`src/rtl/fft_fp_pkg.sv`:
```
// Single-precision constants and helpers shared by the FFT float datapath
// (multiplier and adder stages).
package fft_fp_pkg;

   localparam int EXP_W    = 8;
   localparam int MAN_W    = 23;
   localparam int EXP_BIAS = 127;

   localparam logic [31:0]      FP_POS_ZERO = 32'h0000_0000;
   localparam logic [EXP_W-1:0] FP_INF_EXP  = 8'hFF;

   typedef struct packed {
      logic             sign;
      logic [EXP_W-1:0] exponent;
      logic [MAN_W-1:0] man;
   } fp_t;

   // Significand with the hidden bit restored; a zero exponent field flushes the operand to zero.
   function automatic logic [MAN_W:0] fp_sig(input fp_t f);
      return (f.exponent == '0) ? '0 : {1'b1, f.man};
   endfunction

endpackage

```
`src/rtl/fp_lzc.sv`:
```
// Combinational leading-zero counter; an all-zero input reports WIDTH.
module fp_lzc #(
   parameter int WIDTH = 27
) (
   input  logic [WIDTH-1:0]           value,
   output logic [$clog2(WIDTH+1)-1:0] count
);

   localparam int CNT_W = $clog2(WIDTH + 1);

   // Scanning upward lets the most significant set bit win.
   always_comb begin
      count = CNT_W'(WIDTH);
      for (int i = 0; i < WIDTH; i++) begin
         if (value[i]) begin
            count = CNT_W'(WIDTH - 1 - i);
         end
      end
   end

endmodule

```
`src/rtl/fp_add_pipe.sv`:
```
// Three-stage single-precision adder/subtractor (unpack/swap, align/add,
// normalize/pack) with truncation rounding and a global stall on backpressure.
module fp_add_pipe
   import fft_fp_pkg::*;
#(
   parameter int GUARD_BITS = 3
) (
   input  logic        clk,
   input  logic        rst,
   input  logic        in_valid,
   output logic        in_ready,
   input  logic [31:0] num1,
   input  logic [31:0] num2,
   input  logic        sub,
   output logic        out_valid,
   input  logic        out_ready,
   output logic [31:0] result
);

   localparam int SIG_W  = MAN_W + 1;
   localparam int EXT_W  = SIG_W + GUARD_BITS;
   localparam int SUM_W  = EXT_W + 1;
   localparam int LZC_W  = $clog2(EXT_W + 1);
   localparam int NEXP_W = EXP_W + 2;

   localparam logic [EXP_W-1:0]         SHIFT_LIMIT = EXP_W'(EXT_W);
   localparam logic signed [NEXP_W-1:0] EXP_ZERO_S  = '0;
   localparam logic signed [NEXP_W-1:0] EXP_INF_S   = NEXP_W'(FP_INF_EXP);

   logic adv;

   logic             s1_valid;
   logic             s1_sign;
   logic             s1_sub;
   logic [EXP_W-1:0] s1_exp;
   logic [EXP_W-1:0] s1_shift;
   logic [SIG_W-1:0] s1_sig_a;
   logic [SIG_W-1:0] s1_sig_b;

   logic             s2_valid;
   logic             s2_sign;
   logic [EXP_W-1:0] s2_exp;
   logic [SUM_W-1:0] s2_sum;

   logic        s3_valid;
   logic [31:0] s3_result;

   assign adv       = !s3_valid || out_ready;
   assign in_ready  = adv;
   assign out_valid = s3_valid;
   assign result    = s3_result;

   // ---------------- S1: unpack and order by magnitude ----------------
   fp_t                  op_a;
   fp_t                  op_b;
   fp_t                  op_hi;
   fp_t                  op_lo;
   logic [EXP_W+MAN_W:0] key_a;
   logic [EXP_W+MAN_W:0] key_b;
   logic                 swap;

   assign op_a  = num1;
   assign op_b  = {num2[31] ^ sub, num2[30:0]};
   assign key_a = {op_a.exponent, fp_sig(op_a)};
   assign key_b = {op_b.exponent, fp_sig(op_b)};
   assign swap  = key_b > key_a;
   assign op_hi = swap ? op_b : op_a;
   assign op_lo = swap ? op_a : op_b;

   always_ff @(posedge clk) begin
      if (rst) begin
         s1_valid <= 1'b0;
      end else if (adv) begin
         s1_valid <= in_valid;
      end
   end

   always_ff @(posedge clk) begin
      if (adv) begin
         s1_sign  <= op_hi.sign;
         s1_sub   <= op_hi.sign ^ op_lo.sign;
         s1_exp   <= op_hi.exponent;
         s1_shift <= op_hi.exponent - op_lo.exponent;
         s1_sig_a <= fp_sig(op_hi);
         s1_sig_b <= fp_sig(op_lo);
      end
   end

   // ---------------- S2: align the smaller operand and add ----------------
   logic [EXT_W-1:0] ext_a;
   logic [EXT_W-1:0] ext_b;
   logic [SUM_W-1:0] sum_next;

   always_comb begin
      ext_a = {s1_sig_a, {GUARD_BITS{1'b0}}};
      ext_b = {s1_sig_b, {GUARD_BITS{1'b0}}};
      if (s1_shift >= SHIFT_LIMIT) begin
         ext_b = '0;
      end else begin
         ext_b = ext_b >> s1_shift;
      end
      if (s1_sub) begin
         sum_next = {1'b0, ext_a} - {1'b0, ext_b};
      end else begin
         sum_next = {1'b0, ext_a} + {1'b0, ext_b};
      end
   end

   always_ff @(posedge clk) begin
      if (rst) begin
         s2_valid <= 1'b0;
      end else if (adv) begin
         s2_valid <= s1_valid;
      end
   end

   always_ff @(posedge clk) begin
      if (adv) begin
         s2_sign <= s1_sign;
         s2_exp  <= s1_exp;
         s2_sum  <= sum_next;
      end
   end

   // ---------------- S3: normalize, truncate and pack ----------------
   logic [LZC_W-1:0]         lz_count;
   logic [NEXP_W-1:0]        exp_wide;
   logic [EXT_W-1:0]         norm_sig;
   logic signed [NEXP_W-1:0] norm_exp;
   logic [31:0]              result_next;

   fp_lzc #(
      .WIDTH (EXT_W)
   ) u_lzc (
      .value (s2_sum[EXT_W-1:0]),
      .count (lz_count)
   );

   assign exp_wide = {2'b00, s2_exp};

   always_comb begin
      if (s2_sum[SUM_W-1]) begin
         norm_sig = s2_sum[SUM_W-1:1];
         norm_exp = $signed(exp_wide + NEXP_W'(1));
      end else begin
         norm_sig = s2_sum[EXT_W-1:0] << lz_count;
         norm_exp = $signed(exp_wide - NEXP_W'(lz_count));
      end

      // Exact cancellation is always +0; underflow keeps the sign of the larger operand.
      if (s2_sum == '0) begin
         result_next = FP_POS_ZERO;
      end else if (norm_exp <= EXP_ZERO_S) begin
         result_next = {s2_sign, 31'b0};
      end else if (norm_exp >= EXP_INF_S) begin
         result_next = {s2_sign, FP_INF_EXP, {MAN_W{1'b0}}};
      end else begin
         result_next = {s2_sign, norm_exp[EXP_W-1:0], norm_sig[EXT_W-2 -: MAN_W]};
      end
   end

   always_ff @(posedge clk) begin
      if (rst) begin
         s3_valid  <= 1'b0;
         s3_result <= FP_POS_ZERO;
      end else if (adv) begin
         s3_valid <= s2_valid;
         if (s2_valid) begin
            s3_result <= result_next;
         end
      end
   end

endmodule

```
`config.mk`:
```
export PLATFORM = ihp-sg13g2
export DESIGN_NAME = fp_add_pipe
export DESIGN_NICKNAME = d
export VERILOG_FILES = /design/src/rtl/fft_fp_pkg.sv /design/src/rtl/fp_lzc.sv /design/src/rtl/fp_add_pipe.sv
export SDC_FILE = /design/constraint.sdc
export NUM_CORES = 1
export LEC_CHECK = 0
export ABC_AREA = 1
export BUFFER_PORTS_ARGS = -buffer_cell sg13g2_buf_1
export CORE_ASPECT_RATIO = 0.7
export CORE_MARGIN = 18
export CORE_UTILIZATION = 57
export CTS_CLUSTER_DIAMETER = 50
export DETAILED_ROUTE_END_ITERATION = 7
export PLACE_DENSITY = 0.8
export SETUP_SLACK_MARGIN = 0.5
export SYNTH_ARGS = -nofsm -noshare
export SYNTH_HDL_FRONTEND = slang
export SYNTH_SLANG_ARGS = --single-unit
export TNS_END_PERCENT = 30
```
`constraint.sdc`:
```
create_clock -name clk -period 2.6 [get_ports clk]
set_clock_uncertainty 0.2 [all_clocks]
set_input_delay 0.26 -clock clk [delete_from_list [all_inputs] [get_ports clk]]
set_output_delay 0.26 -clock clk [all_outputs]
set_load 0.01 [all_outputs]
```
# --- Word-level counts from Yosys, hierarchy flattened ---
# Cells that the tools add are included.
word_totals:
  register_bits: 138
  output_inout_bits: 34
  wordCells: 76
  input_bits: 69
classes:
  n_shift: 2
  magnitude_cmp: 4
  muxes: 40
  reduce_logical: 8
  bitwise: 2
  addsub: 5
op_table:
  columns: ["op", "count"]
  rows:
  - ["$mux W24", 4]
  - ["$mux W32", 3]
  - ["$mux W5", 16]
  - ["$mux W31", 2]
  - ["$gt A32 B32 Y1", 1]
  - ["$logic_not A8 Y1", 4]
  - ["$mux W4", 8]
  - ["$add A27 B27 Y28", 1]
  - ["$logic_not A28 Y1", 1]
  - ["$mux W28", 1]
  - ["$sub A27 B27 Y28", 1]
  - ["$mux W27", 1]
  - ["$shl A27 B5 Y26", 1]
  - ["$shr A27 B8 Y27", 1]
  - ["$mux W26", 1]
  - ["$ge A10 B9 Y1 const B", 1]
  - ["$le A10 B1 Y1 const B", 1]
  - ["$mux W10", 1]
  - ["$add A8 B1 Y9 const B", 1]
  - ["$sub A8 B5 Y9", 1]
  - ["$ge A8 B5 Y1 const B", 1]
  - ["$sub A8 B8 Y8", 1]
  - ["$mux W2", 2]
  - ["$reduce_and A2 Y1", 1]
  - ["4 further kinds", 5]

# --- Logic depth before layout (Yosys ltp) ---
# Gate-level depths: netlist (run 1).
logic_depth:
  depth_word: 33
  ltp_mapped: 45
  mapped_depth_nobuf: 44

# --- Modules after synthesis ---
# A second synthesis (run 1) with hierarchy kept.
hier_totals:
  hier_cells: 2026
  area_unflattened_um2: 22954.8
by_module_without_submodules:
  columns: ["mod", "area_each_um2", "seq_area_each_um2", "cells_each", "instances"]
  rows:
  - ["fp_add_pipe", 22238.1, 6760.5, 1946, 1]
  - ["fp_lzc", 716.7, 0.0, 80, 1]

# --- Worst setup path after synthesis (run 1) ---
# OpenSTA, ideal clock, no wires.
synth_path:
  kind: "input port to flip-flop"
  start: "input port num2[25]"
  end: "register s1_shift[7]"
  setup_ps: 130
  required_time_ps: 2270
  slack_ps: -230
  t_arrival_ps: 2500
  cell_stages: 28
  n_path_buf: 3
  cell_sequence: "buf_4 > nor4_1 > nand2_2 > inv_8 > buf_8 > nor2_1 > o21ai_1 > nor2_1 > a221oi_1 > nor3_1 > nand2b_1 > o21ai_1 > nand4_1 > nand2_2 > buf_8 > o21ai_1 > o21ai_1 > nor2_2 > a21oi_2 > nand2_2 > nand3_1 > nand3_1 > o21ai_1 > nand2b_1 > nand3_1 > o21ai_1 > nand3_1 > o21ai_1"
synth_via:
  elab_chain_len: 5
  elab_cells_between_ends: 6
  cone_classes: "add/sub: 1; order compare: 1; mux: 3; reduce/logical: 1"
synth_lines:
  columns: ["item", "line_no", "source"]
  rows:
  - ["start, declared", "fp_add_pipe.sv:13", "input logic [31:0] num2,"]
  - ["$logic_not A8 Y1", "fft_fp_pkg.sv:20", "return (f.exponent == '0) ? '0 : {1'b1, f.man};"]
  - ["$mux W24", "fft_fp_pkg.sv:20", null]
  - ["$gt A32 B32 Y1", "fp_add_pipe.sv:66", "assign swap = key_b > key_a;"]
  - ["$mux W32 (on tied branches)", "fp_add_pipe.sv:67, fp_add_pipe.sv:68", null]
  - ["$sub A8 B8 Y8 *", "fp_add_pipe.sv:83", "s1_shift <= op_hi.exponent - op_lo.exponent;"]
  - ["end signal, assigned", "fp_add_pipe.sv:83", null]
  - ["end, declared", "fp_add_pipe.sv:36", "logic [EXP_W-1:0] s1_shift;"]
# Every way passes the cells marked *; elsewhere a longest branch is shown, timed or not.
# A chain may end at the register's enable or synchronous reset.

# --- Worst setup path after layout (run 1) ---
layout_path:
  start: "register s1_shift[7]"
  end: "register s2_sum[8]"
layout_via:
  elab_chain_len: 4
  elab_cells_between_ends: 6
  cone_classes: "add/sub: 2; order compare: 1; shift: 1; mux: 2"
layout_lines:
  columns: ["item", "line_no", "source"]
  rows:
  - ["$shr A27 B8 Y27 / $ge A8 B5 Y1 (equally long branches)", "fp_add_pipe.sv:100, fp_add_pipe.sv:97", null]
  - ["$mux W27 *", "fp_add_pipe.sv:97", "if (s1_shift >= SHIFT_LIMIT) begin"]
  - ["$add A27 B27 Y28 / $sub A27 B27 Y28 (equally long branches)", "fp_add_pipe.sv:105, fp_add_pipe.sv:103", null]
  - ["$mux W28 *", "fp_add_pipe.sv:102", "if (s1_sub) begin"]
  - ["end signal, assigned", "fp_add_pipe.sv:121", "s2_sum <= sum_next;"]
  - ["end, declared", "fp_add_pipe.sv:43", "logic [SUM_W-1:0] s2_sum;"]
# Marks and branches as above.

==> reports/metrics.cfg, run 1 <==
[cells_and_area]
fin_cells = 2985
nFillCells = 1401
fin_util = 0.819
n_antenna_cell = 0
final_layout_size_suffix_gt1_frac = 0.135
final_common_cell = buf_1
layout_common_cells = buf_1, nand3_1, o21ai_1
areaGrowthSynthToFinish_pct = 41.9
final_area_um2 = 32700
layout.nets = 3046

[floorplan]
die_area_um2 = 56400
core.rowCount = 44
die_h_um = 204
taps = 0
coreArea_um2 = 39900
start_util = 0.577
fp.dieW_um = 276
pin_count = 103

[detailed_routing]
drc_errors = 0
drt_wl_total_um = 86000
drtIter0Drc = 2528
viasPerCell = 6.72
ant_nets = 0
wl_per_cell_um = 28.8
vias = 20000
first_pass_iters = 5

[worst_setup_path]
r2r-start = s1_shift[7]
cp.required_ns = 2.64
r2r_slack_ns = -1.07
cpMaxStageDelayCell = dfrbpq_2
worstReg2RegEnd = s2_sum[8]
rr_worst_depth = 40
cp_common_cell = buf_1
cp-endpoint = s2_sum[8]
critPathKind = reg -> reg
critical-path-max-stage-delay_ns = 0.19
startpoint_type = flop
setup.worst_path.end_class = flop
path_max_fanout = 8
arrival_ns = 3.71
cp-startpoint = s1_shift[7]

[cts]
clock_sinks = 138
htreeDepth = 5
clk_pin_slew_ns = 0.03
clkLatencyLatePin_ns = 0.38
cts-root-buf = buf_8
ctsLongestPathBuffers = 3
cts_tree = built
cts_buffers = 49

[placed_design]
dp_hpwl_um = 50200
gp_congestion = 0.593
post-place-ws_ns = -0.590
placedCellCount = 2714
placedInstanceArea_um2 = 28000
portBuffers = 102

[timing]
fmax_ghz = 0.273
report.final.slew_viol_count = 0
fin_hold_ws_ns = 0.0227
max_slew_margin = 0.802
layout_setup_ws_ns = -1.07
setup_viol = 58
tightest_slew_ns = 0.496
hold_viol = 0
period_share = 1.41
rsz0062_at_grt = yes
min_period_ns = 3.67
setup_tns_ns = -44.85
drv_fanout = 1

[global_routing]
grt_max_degree = 17
grt.overflow.total = 0
grt_pass1_wl_um = 112000
grt_pass1_vias = 17100
grtUsageTotal = 0.166
antenna_found_initial = 0

[power_and_ir_drop]
total_power_mw = 11.6
power_density_nw_per_um2 = 354
peakVddDrop_mv = 15.4
p_leak_nw = 761

[yosys]
yosys-top-cells-area = dfrbpq_1, nand3_1, o21ai_1, a21oi_1, nand2_1
synth_area_per_cell_um2 = 11.4
synth_cells = 2018
synth_top_area_frac = 0.294
synth-seq-cells = 138
yosysTopAreaCell = dfrbpq_1
synth-seq-area-share = 0.294
syn_area_um2 = 23000
ys_types = 38
yosysWarningCount = 1

[min_path]
hp-start = num2[14]
hold_path.class = in -> reg

[run_status]
status = finished, violations left
violations = fanout limit, setup timing

[flow_run]
max_cap_violations = 0

state kept, by name, summed over array words and instances, names as in the netlist:
name and cells:
s1_exp 8, s2_sign 1, s2_sum 28, s1_sig_a 24, s2_exp 8, s1_sub 1
s1_sign 1, s1_sig_b 24, out_valid 1, s2_valid 1, s1_valid 1, result 32
s1_shift 8
where the power goes:
| group | internal, mW | switching (mW) |
|---|---|---|
| combinational | 2.09 | 3.08 |
| clock | 1.84 | 0.906 |
| sequential | 3.38 | 0.264 |
worst min path at each step:
| stage | to | slack (ns) | cells past startpoint |
|---|---|---|---|
| after floorplan | s2_sign | 0.07 | 2 |
| after global placement | s1_valid | 0.08 | 2 |
| after detailed placement | s1_valid | 0.09 | 2 |
| after CTS | s1_sig_b[17] | 0.001 | 5 |
| after global routing | s1_sig_b[1] | 0.02 | 4 |
| final | s1_sig_a[14] | 0.02 | 3 |
what timing repair did:
action                                  4_1_cts  5_1_grt
endpoints found under the setup margin      112      118
pin swaps                                    64       97
gates resized for setup                      55      169
hold buffers                                 31        0
setup buffers                               133       48
hold endpoints to repair                     33        0
Yosys cell counts, drive strengths merged:
cell type  number
nand2b         41
a21oi         230
a22oi          26
nor4           11
a21o           12
nor2b          12
nand3b          9
or2             1
o21ai         241
nor2          243
dfrbpq        138
xnor2          22
and3            3
buf           149
and2            8
tiehi           1
nand4           9
nor3           31
xor2           13
nand3         243
a221oi          7
mux2            3
nand2         321
inv           244
cells by family (layout without fill, tap and decap cells):
family	after synthesis	count (layout)	share of synthesized area
AOI/OAI and AO/OA	516	516	0.210
xor gates and xnor gates	35	35	0.0221
buffers and inverters	393	1223	0.131
DFF	138	138	0.294
muxes	3	3	0.00236
other	1	138	0.000315
and+or+nand+nor	932	932	0.340
critical path: cells and delay by family, from the launching register on:
kind	cells	cell delay (ns)
buf+inv	20	1.59
xor+xnor	1	0.13
simple gates	17	1.30
compound gates	2	0.16
flops	1	0.19
area by class of cell:
| class | instances | area, um2 | area share |
|---|---|---|---|
| Multi-Input combinational cell | 1486 | 13800 | 0.423 |
| Timing Repair Buffer | 920 | 8120 | 0.249 |
| Sequential cell | 138 | 6770 | 0.207 |
| Clock buffer | 49 | 1500 | 0.0460 |
| Inverter | 244 | 1400 | 0.0430 |
| Tie cell | 138 | 1000 | 0.0307 |
| Clock inverter | 10 | 54.4 | 0.00167 |
layer usage:
layer / global-route usage / wire length (um) / vias to the layer above
Metal1: - / - / 8549
Metal2: 0.395 / 34600 / 8901
Metal3: 0.258 / 33700 / 2414
Metal4: 0.0254 / 16300 / 181
Metal5: 0.00401 / 1510 / -
No activity file was read; power rests on OpenSTA's default activity.
==> run 2: changes to the inputs <==
--- a/config.mk
+++ b/config.mk
@@ -9,11 +9,12 @@
 export BUFFER_PORTS_ARGS = -buffer_cell sg13g2_buf_1
 export CORE_ASPECT_RATIO = 0.7
 export CORE_MARGIN = 18
-export CORE_UTILIZATION = 57
+export CORE_UTILIZATION = 50
 export CTS_CLUSTER_DIAMETER = 50
 export DETAILED_ROUTE_END_ITERATION = 7
-export PLACE_DENSITY = 0.8
+export PLACE_DENSITY = 0.71
 export SETUP_SLACK_MARGIN = 0.5
+export SLEW_MARGIN = 0
 export SYNTH_ARGS = -nofsm -noshare
 export SYNTH_HDL_FRONTEND = slang
 export SYNTH_SLANG_ARGS = --single-unit
==> reports/metrics.cfg, run 2 (synthesized netlist as in run 1, its figures left out) <==
[power_and_ir_drop]
power_density_nw_per_um2 = 340  ; was 354 nW/um2
seq_power_share = 0.335  ; was 0.315
switchingPower_mw = 3.68  ; was 4.25 mW
p_clk_frac = 0.248  ; was 0.237
p_sw_frac = 0.342  ; was 0.368
pwr-share-comb = 0.416  ; was 0.447
peakVddDrop_mv = 12.8  ; was 15.4 mV
p_leak_nw = 1050  ; was 761 nW
p_int_mw = 7.07  ; was 7.31 mW

[run_status]
status = finished, violations left  ; unchanged
violations = fanout limit, setup timing  ; unchanged

[placed_design]
portBuffers = 102  ; unchanged
dp_hpwl_um = 50000  ; was 50200 um
gp_congestion = 0.581  ; was 0.593
placedInstanceArea_um2 = 28200  ; was 28000 um2

[detailed_routing]
first_pass_iters = 5  ; unchanged
drtIter0Drc = 1038  ; was 2528
drt_wl_total_um = 64900  ; was 86000 um
ant_nets = 0  ; unchanged
vias = 16600  ; was 20.0k
drc_errors = 0  ; unchanged
viasPerCell = 5.65  ; was 6.72
wl_per_cell_um = 22.0  ; was 28.8 um

[global_routing]
grt.overflow.total = 0  ; unchanged
use_metal2 = 0.298  ; was 0.395
grtUsageTotal = 0.133  ; was 0.166
grt-busiest-layer = Metal2  ; unchanged
grt_pass1_vias = 16100  ; was 17.1k
grt_max_degree = 17  ; unchanged
antenna_found_initial = 0  ; unchanged
gr-usage-metal4 = 0.00530  ; was 0.0254
grt_pass1_wl_um = 100000  ; was 112000 um
grt.metal3_usage = 0.234  ; was 0.258

[timing]
rsz0062_at_grt = yes  ; unchanged
hold_viol = 0  ; unchanged
report.final.slew_viol_count = 0  ; unchanged
tightest_slew_ns = 0.383  ; was 0.496 ns
period_share = 1.33  ; was 1.41
max_slew_margin = 0.847  ; was 0.802
layout_setup_ws_ns = -0.846  ; was -1.07 ns
fmax_ghz = 0.290  ; was 0.273 GHz
setup_tns_ns = -33.51  ; was -44.85 ns
min_period_ns = 3.45  ; was 3.67 ns
setup_viol = 57  ; was 58
fin_hold_ws_ns = 0.0290  ; was 0.0227 ns
drv_fanout = 1  ; unchanged

[worst_setup_path]
cp_common_cell = buf_1  ; unchanged
r2r_slack_ns = -0.85  ; was -1.07 ns
crit_cells = 38  ; was 40
worstReg2RegEnd = s2_sum[1]  ; was s2_sum[8]
critical-path-max-stage-delay_ns = 0.18  ; was 0.19 ns
cp.required_ns = 2.65  ; was 2.64 ns
cp_top_family = buffers and inverters  ; unchanged
path_buf_inv = 28  ; was 20
cpMaxStageDelayCell = dfrbpq_2  ; unchanged
r2r-start = s1_shift[7]  ; unchanged
path_max_fanout = 7  ; was 8
rr_worst_depth = 38  ; was 40
critPathKind = reg -> reg  ; unchanged
startpoint_type = flop  ; unchanged
setup.worst_path.end_class = flop  ; unchanged
arrival_ns = 3.50  ; was 3.71 ns

[cells_and_area]
layout_common_cells = buf_1, nand3_1, o21ai_1  ; unchanged
layout.nets = 3005  ; was 3046
areaGrowthSynthToFinish_pct = 37.4  ; was 41.9%
final_common_cell = buf_1  ; unchanged
final_layout_size_suffix_gt1_frac = 0.114  ; was 0.135
final_area_um2 = 31600  ; was 32700 um2
nFillCells = 2338  ; was 1401
largest_reg_flops = 32  ; unchanged
n_antenna_cell = 0  ; unchanged

[min_path]
hold_depth = 4  ; was 3
min_to = s1_sig_a[2]  ; was s1_sig_a[14]
hold_path.class = in -> reg  ; unchanged
hp-start = num2[2]  ; was num2[14]

[cts]
clkLatencyLatePin_ns = 0.38  ; about the same
clk_pin_slew_ns = 0.03  ; about the same
cts-root-buf = buf_8  ; unchanged
clock_sinks = 138  ; unchanged
ctsLongestPathBuffers = 3  ; unchanged
cts_buffers = 49  ; unchanged
cts_tree = built  ; unchanged
htreeDepth = 5  ; unchanged

[floorplan]
fp.dieW_um = 293  ; was 276 um
die_area_um2 = 63100  ; was 56400 um2
die_h_um = 216  ; was 204 um
pin_count = 103  ; unchanged
taps = 0  ; unchanged
coreArea_um2 = 45500  ; was 39900 um2
core.rowCount = 47  ; was 44
start_util = 0.507  ; was 0.577

[flow_run]
max_cap_violations = 0  ; unchanged

[run 2: per-layer routing]
metal	part of all wire	wire length (um)
Metal2	0.46	29700
Metal5	0.0067	432
Metal4	0.061	3970
Metal3	0.47	30800
[run 2: worst max path at each step]
stage / start / to / slack, ns
after floorplan: s1_shift[7] / s2_sum[25] / -0.19
after global placement: num1[28] / s1_shift[7] / -0.55
after detailed placement: num2[27] / s1_shift[7] / -0.75
after CTS: s1_shift[6] / s2_sum[25] / -0.54
after global routing: s1_shift[7] / s2_sum[1] / -1.01
final: s1_shift[7] / s2_sum[1] / -0.85
[run 2: area by class of cell]
class,count,area [um2],area share
multi-input cells,1486,13600,0.430
repair buffers,879,7330,0.232
flip-flops and latches,138,6770,0.214
clock buffers,49,1500,0.0475
inverters,244,1400,0.0441
tie cells,138,1000,0.0316
clock inverters,10,54.4,0.00172
[run 2: worst register-to-register path, delay by kind of cell, from the launching register on]
family | cells | stage delay (ns)
AO/OA/AOI/OAI | 1 | 0.07
XOR/XNOR | 1 | 0.11
buffers and inverters | 28 | 2.04
flip-flops | 1 | 0.18
AND/OR/NAND/NOR | 8 | 0.72
[run 2: power groups by stage]
| stage | clock [mW] | combinational, mW | sequential, mW |
|---|---|---|---|
| 5_1_grt | 2.78 | 4.86 | 3.64 |
| 6_report | 2.67 | 4.48 | 3.61 |
| 2_1_floorplan | 0 | 2.59 | 3.49 |
| 3_3_place_gp | 0 | 3.78 | 3.61 |
| 4_1_cts | 2.67 | 4.17 | 3.60 |
| 3_5_place_dp | 0 | 3.86 | 3.62 |
[run 2: metrics by stage]
stage	util	setup slack (ns)	total power [mW]	std cells
final	0.696	-0.846	10.8	2944
after global routing	0.696	-1.01	11.3	2944
after CTS	0.688	-0.540	10.4	2928
after detailed placement	0.620	-0.755	7.48	2743
after global placement	0.620	-0.552	7.39	2742
after floorplan	-	-0.187	6.08	2155
[run 2: repair_timing]
action,4_1_cts,5_1_grt
hold buffers,28,0
gates resized for setup,71,51
setup buffers,98,16
pin swaps,63,64
endpoints found under the setup margin,115,120
hold endpoints to repair,34,0
==> run 3: changes to the inputs <==
--- a/config.mk
+++ b/config.mk
@@ -18,4 +18,3 @@
 export SYNTH_ARGS = -nofsm -noshare
 export SYNTH_HDL_FRONTEND = slang
 export SYNTH_SLANG_ARGS = --single-unit
-export TNS_END_PERCENT = 30
==> reports/metrics.cfg, run 3 (synthesized netlist as in run 1, its figures left out) <==
[power_and_ir_drop]
p_clk_frac = 0.234  ; was 0.248
peakVddDrop_mv = 10.9  ; was 12.8 mV
p_leak_nw = 991  ; was 1050 nW
power_density_nw_per_um2 = 333  ; was 340 nW/um2
p_int_mw = 7.52  ; was 7.07 mW
pwr-share-comb = 0.453  ; was 0.416
seq_power_share = 0.312  ; was 0.335
p_sw_frac = 0.350  ; was 0.342
switchingPower_mw = 4.05  ; was 3.68 mW

[timing]
hold_viol = 0  ; unchanged
tightest_slew_ns = 0.377  ; was 0.383 ns
rsz0062_at_grt = yes  ; unchanged
period_share = 1.37  ; was 1.33
drv_fanout = 1  ; unchanged
min_period_ns = 3.56  ; was 3.45 ns
report.final.slew_viol_count = 0  ; unchanged
fin_hold_ws_ns = 0.0182  ; was 0.0290 ns
setup_viol = 61  ; was 57
fmax_ghz = 0.281  ; was 0.290 GHz
layout_setup_ws_ns = -0.963  ; was -0.846 ns
max_slew_margin = 0.850  ; was 0.847

[worst_setup_path]
r2r-start = s1_shift[7]  ; unchanged
arrival_ns = 3.61  ; was 3.50 ns
critical-path-max-stage-delay_ns = 0.20  ; was 0.18 ns
r2r_slack_ns = -0.96  ; was -0.85 ns
cpMaxStageDelayCell = xor2_1  ; was dfrbpq_2
worstReg2RegEnd = s2_sum[4]  ; was s2_sum[1]
startpoint_type = flop  ; unchanged
cp_common_cell = buf_1  ; unchanged
cp-endpoint = s2_sum[4]  ; was s2_sum[1]
path_max_fanout = 4  ; was 7
rr_worst_depth = 37  ; was 38
setup.worst_path.end_class = flop  ; unchanged
cp-startpoint = s1_shift[7]  ; unchanged
cp.required_ns = 2.65  ; about the same
critPathKind = reg -> reg  ; unchanged

[global_routing]
grt.overflow.total = 0  ; unchanged
antenna_found_initial = 0  ; unchanged
grtUsageTotal = 0.151  ; was 0.133
grt_pass1_vias = 17100  ; was 16.1k
grt_max_degree = 17  ; unchanged
grt_pass1_wl_um = 113000  ; was 100000 um

[cts]
cts_tree = built  ; unchanged
cts_buffers = 49  ; unchanged
clkLatencyLatePin_ns = 0.38  ; about the same
cts-root-buf = buf_8  ; unchanged
clock_sinks = 138  ; unchanged
clk_pin_slew_ns = 0.03  ; about the same
ctsLongestPathBuffers = 3  ; unchanged
htreeDepth = 5  ; unchanged

[floorplan]
die_h_um = 216  ; unchanged
taps = 0  ; unchanged
fp.dieW_um = 293  ; unchanged
die_area_um2 = 63100  ; unchanged
coreArea_um2 = 45500  ; unchanged
pin_count = 103  ; unchanged
start_util = 0.507  ; unchanged
core.rowCount = 47  ; unchanged

[run_status]
violations = fanout limit, setup timing  ; unchanged
status = finished, violations left  ; unchanged

[cells_and_area]
nFillCells = 1863  ; was 2338
seq_area_um2 = 6770  ; about the same
layout_common_cells = buf_1, nand3_1, o21ai_1  ; unchanged
final_common_cell = buf_1  ; unchanged
largest_reg_flops = 32  ; unchanged
areaGrowthSynthToFinish_pct = 50.7  ; was 37.4%
layout.nets = 3134  ; was 3005
final_layout_size_suffix_gt1_frac = 0.166  ; was 0.114
n_antenna_cell = 0  ; unchanged
multi_input_area_um2 = 14100  ; was 13600 um2
fin_cells = 3073  ; was 2944

[detailed_routing]
wl_per_cell_um = 26.1  ; was 22.0 um
drt_wl_total_um = 80100  ; was 64900 um
drtIter0Drc = 1803  ; was 1038
first_pass_iters = 5  ; unchanged
viasPerCell = 6.18  ; was 5.65
drc_errors = 0  ; unchanged
vias = 19000  ; was 16.6k
ant_nets = 0  ; unchanged

[placed_design]
dp_hpwl_um = 49700  ; was 50000 um
gp_congestion = 0.581  ; unchanged
portBuffers = 102  ; unchanged
placedCellCount = 2697  ; was 2743

[min_path]
hold_path.class = in -> reg  ; unchanged

[flow_run]
max_cap_violations = 0  ; unchanged

[run 3: cell count changes in the layout (fill, tap and decap cells not counted), sizes merged]
cell / change
dlygate4sd3: +9
buf: +120
[run 3: worst min path at each step]
stage | from | endpoint | slack, ns | cells after the start
after floorplan | s2_sign | s2_sign | 0.07 | 2
after global placement | s1_valid | s1_valid | 0.08 | 2
after detailed placement | s1_valid | s1_valid | 0.09 | 2
after CTS | out_ready | s1_sig_b[16] | 0.002 | 4
after global routing | out_ready | s1_sig_b[20] | 0.001 | 4
final | num2[0] | s1_sig_a[0] | 0.02 | 3
[run 3: power by group through the flow]
stage / Combinational [mW] / Sequential [mW] / Clock [mW]
final: 5.24 / 3.61 / 2.71
after CTS: 4.60 / 3.59 / 2.69
after detailed placement: 3.88 / 3.61 / 0
after global placement: 3.81 / 3.60 / 0
after global routing: 5.61 / 3.64 / 2.82
after floorplan: 2.64 / 3.49 / 0
[run 3: area by class of cell]
class                           instances  share of cell area
Clock buffer                           49              0.0433
Multi-Input combinational cell       1486               0.406
Timing Repair Buffer                 1008               0.284
Clock inverter                         10             0.00157
Tie cell                              138              0.0289
Inverter                              244              0.0411
Sequential cell                       138               0.195
[run 3: timing repair]
action / 4_1_cts / 5_1_grt
setup buffers: 217 / 63
hold buffers: 36 / 1
gates resized for setup: 237 / 127
pin swaps: 102 / 85
hold endpoints to repair: 36 / 1
cloned: 0 / 0
endpoints found under the setup margin: 114 / 120
[run 3: layer usage]
metal / routed length (um) / track usage / vias to the layer above
Metal2: 35500 / 0.362 / 8549
Metal5: 783 / 0.00349 / -
Metal3: 33800 / 0.239 / 1642
Metal4: 10100 / 0.0138 / 69
Metal1: - / - / 8735
[run 3: worst max-delay path: cells and delay by family (launching register included)]
| kind | cells | cell delay [ns] |
|---|---|---|
| buf+inv | 24 | 1.78 |
| simple gates | 10 | 0.90 |
| xor+xnor | 1 | 0.20 |
| flops | 1 | 0.19 |
| compound gates | 2 | 0.18 |
[run 3: stage by stage]
step	area (um2)	TNS (ns)	setup WS, ns	util	total power, mW
after floorplan	24500	-3.03	-0.187	-	6.13
after global placement	27900	-24.17	-0.519	0.615	7.41
after detailed placement	27900	-32.92	-0.618	0.615	7.49
after CTS	33500	-19.58	-0.522	0.737	10.9
after global routing	34700	-49.04	-1.10	0.764	12.1
final	34700	-35.50	-0.963	0.764	11.6
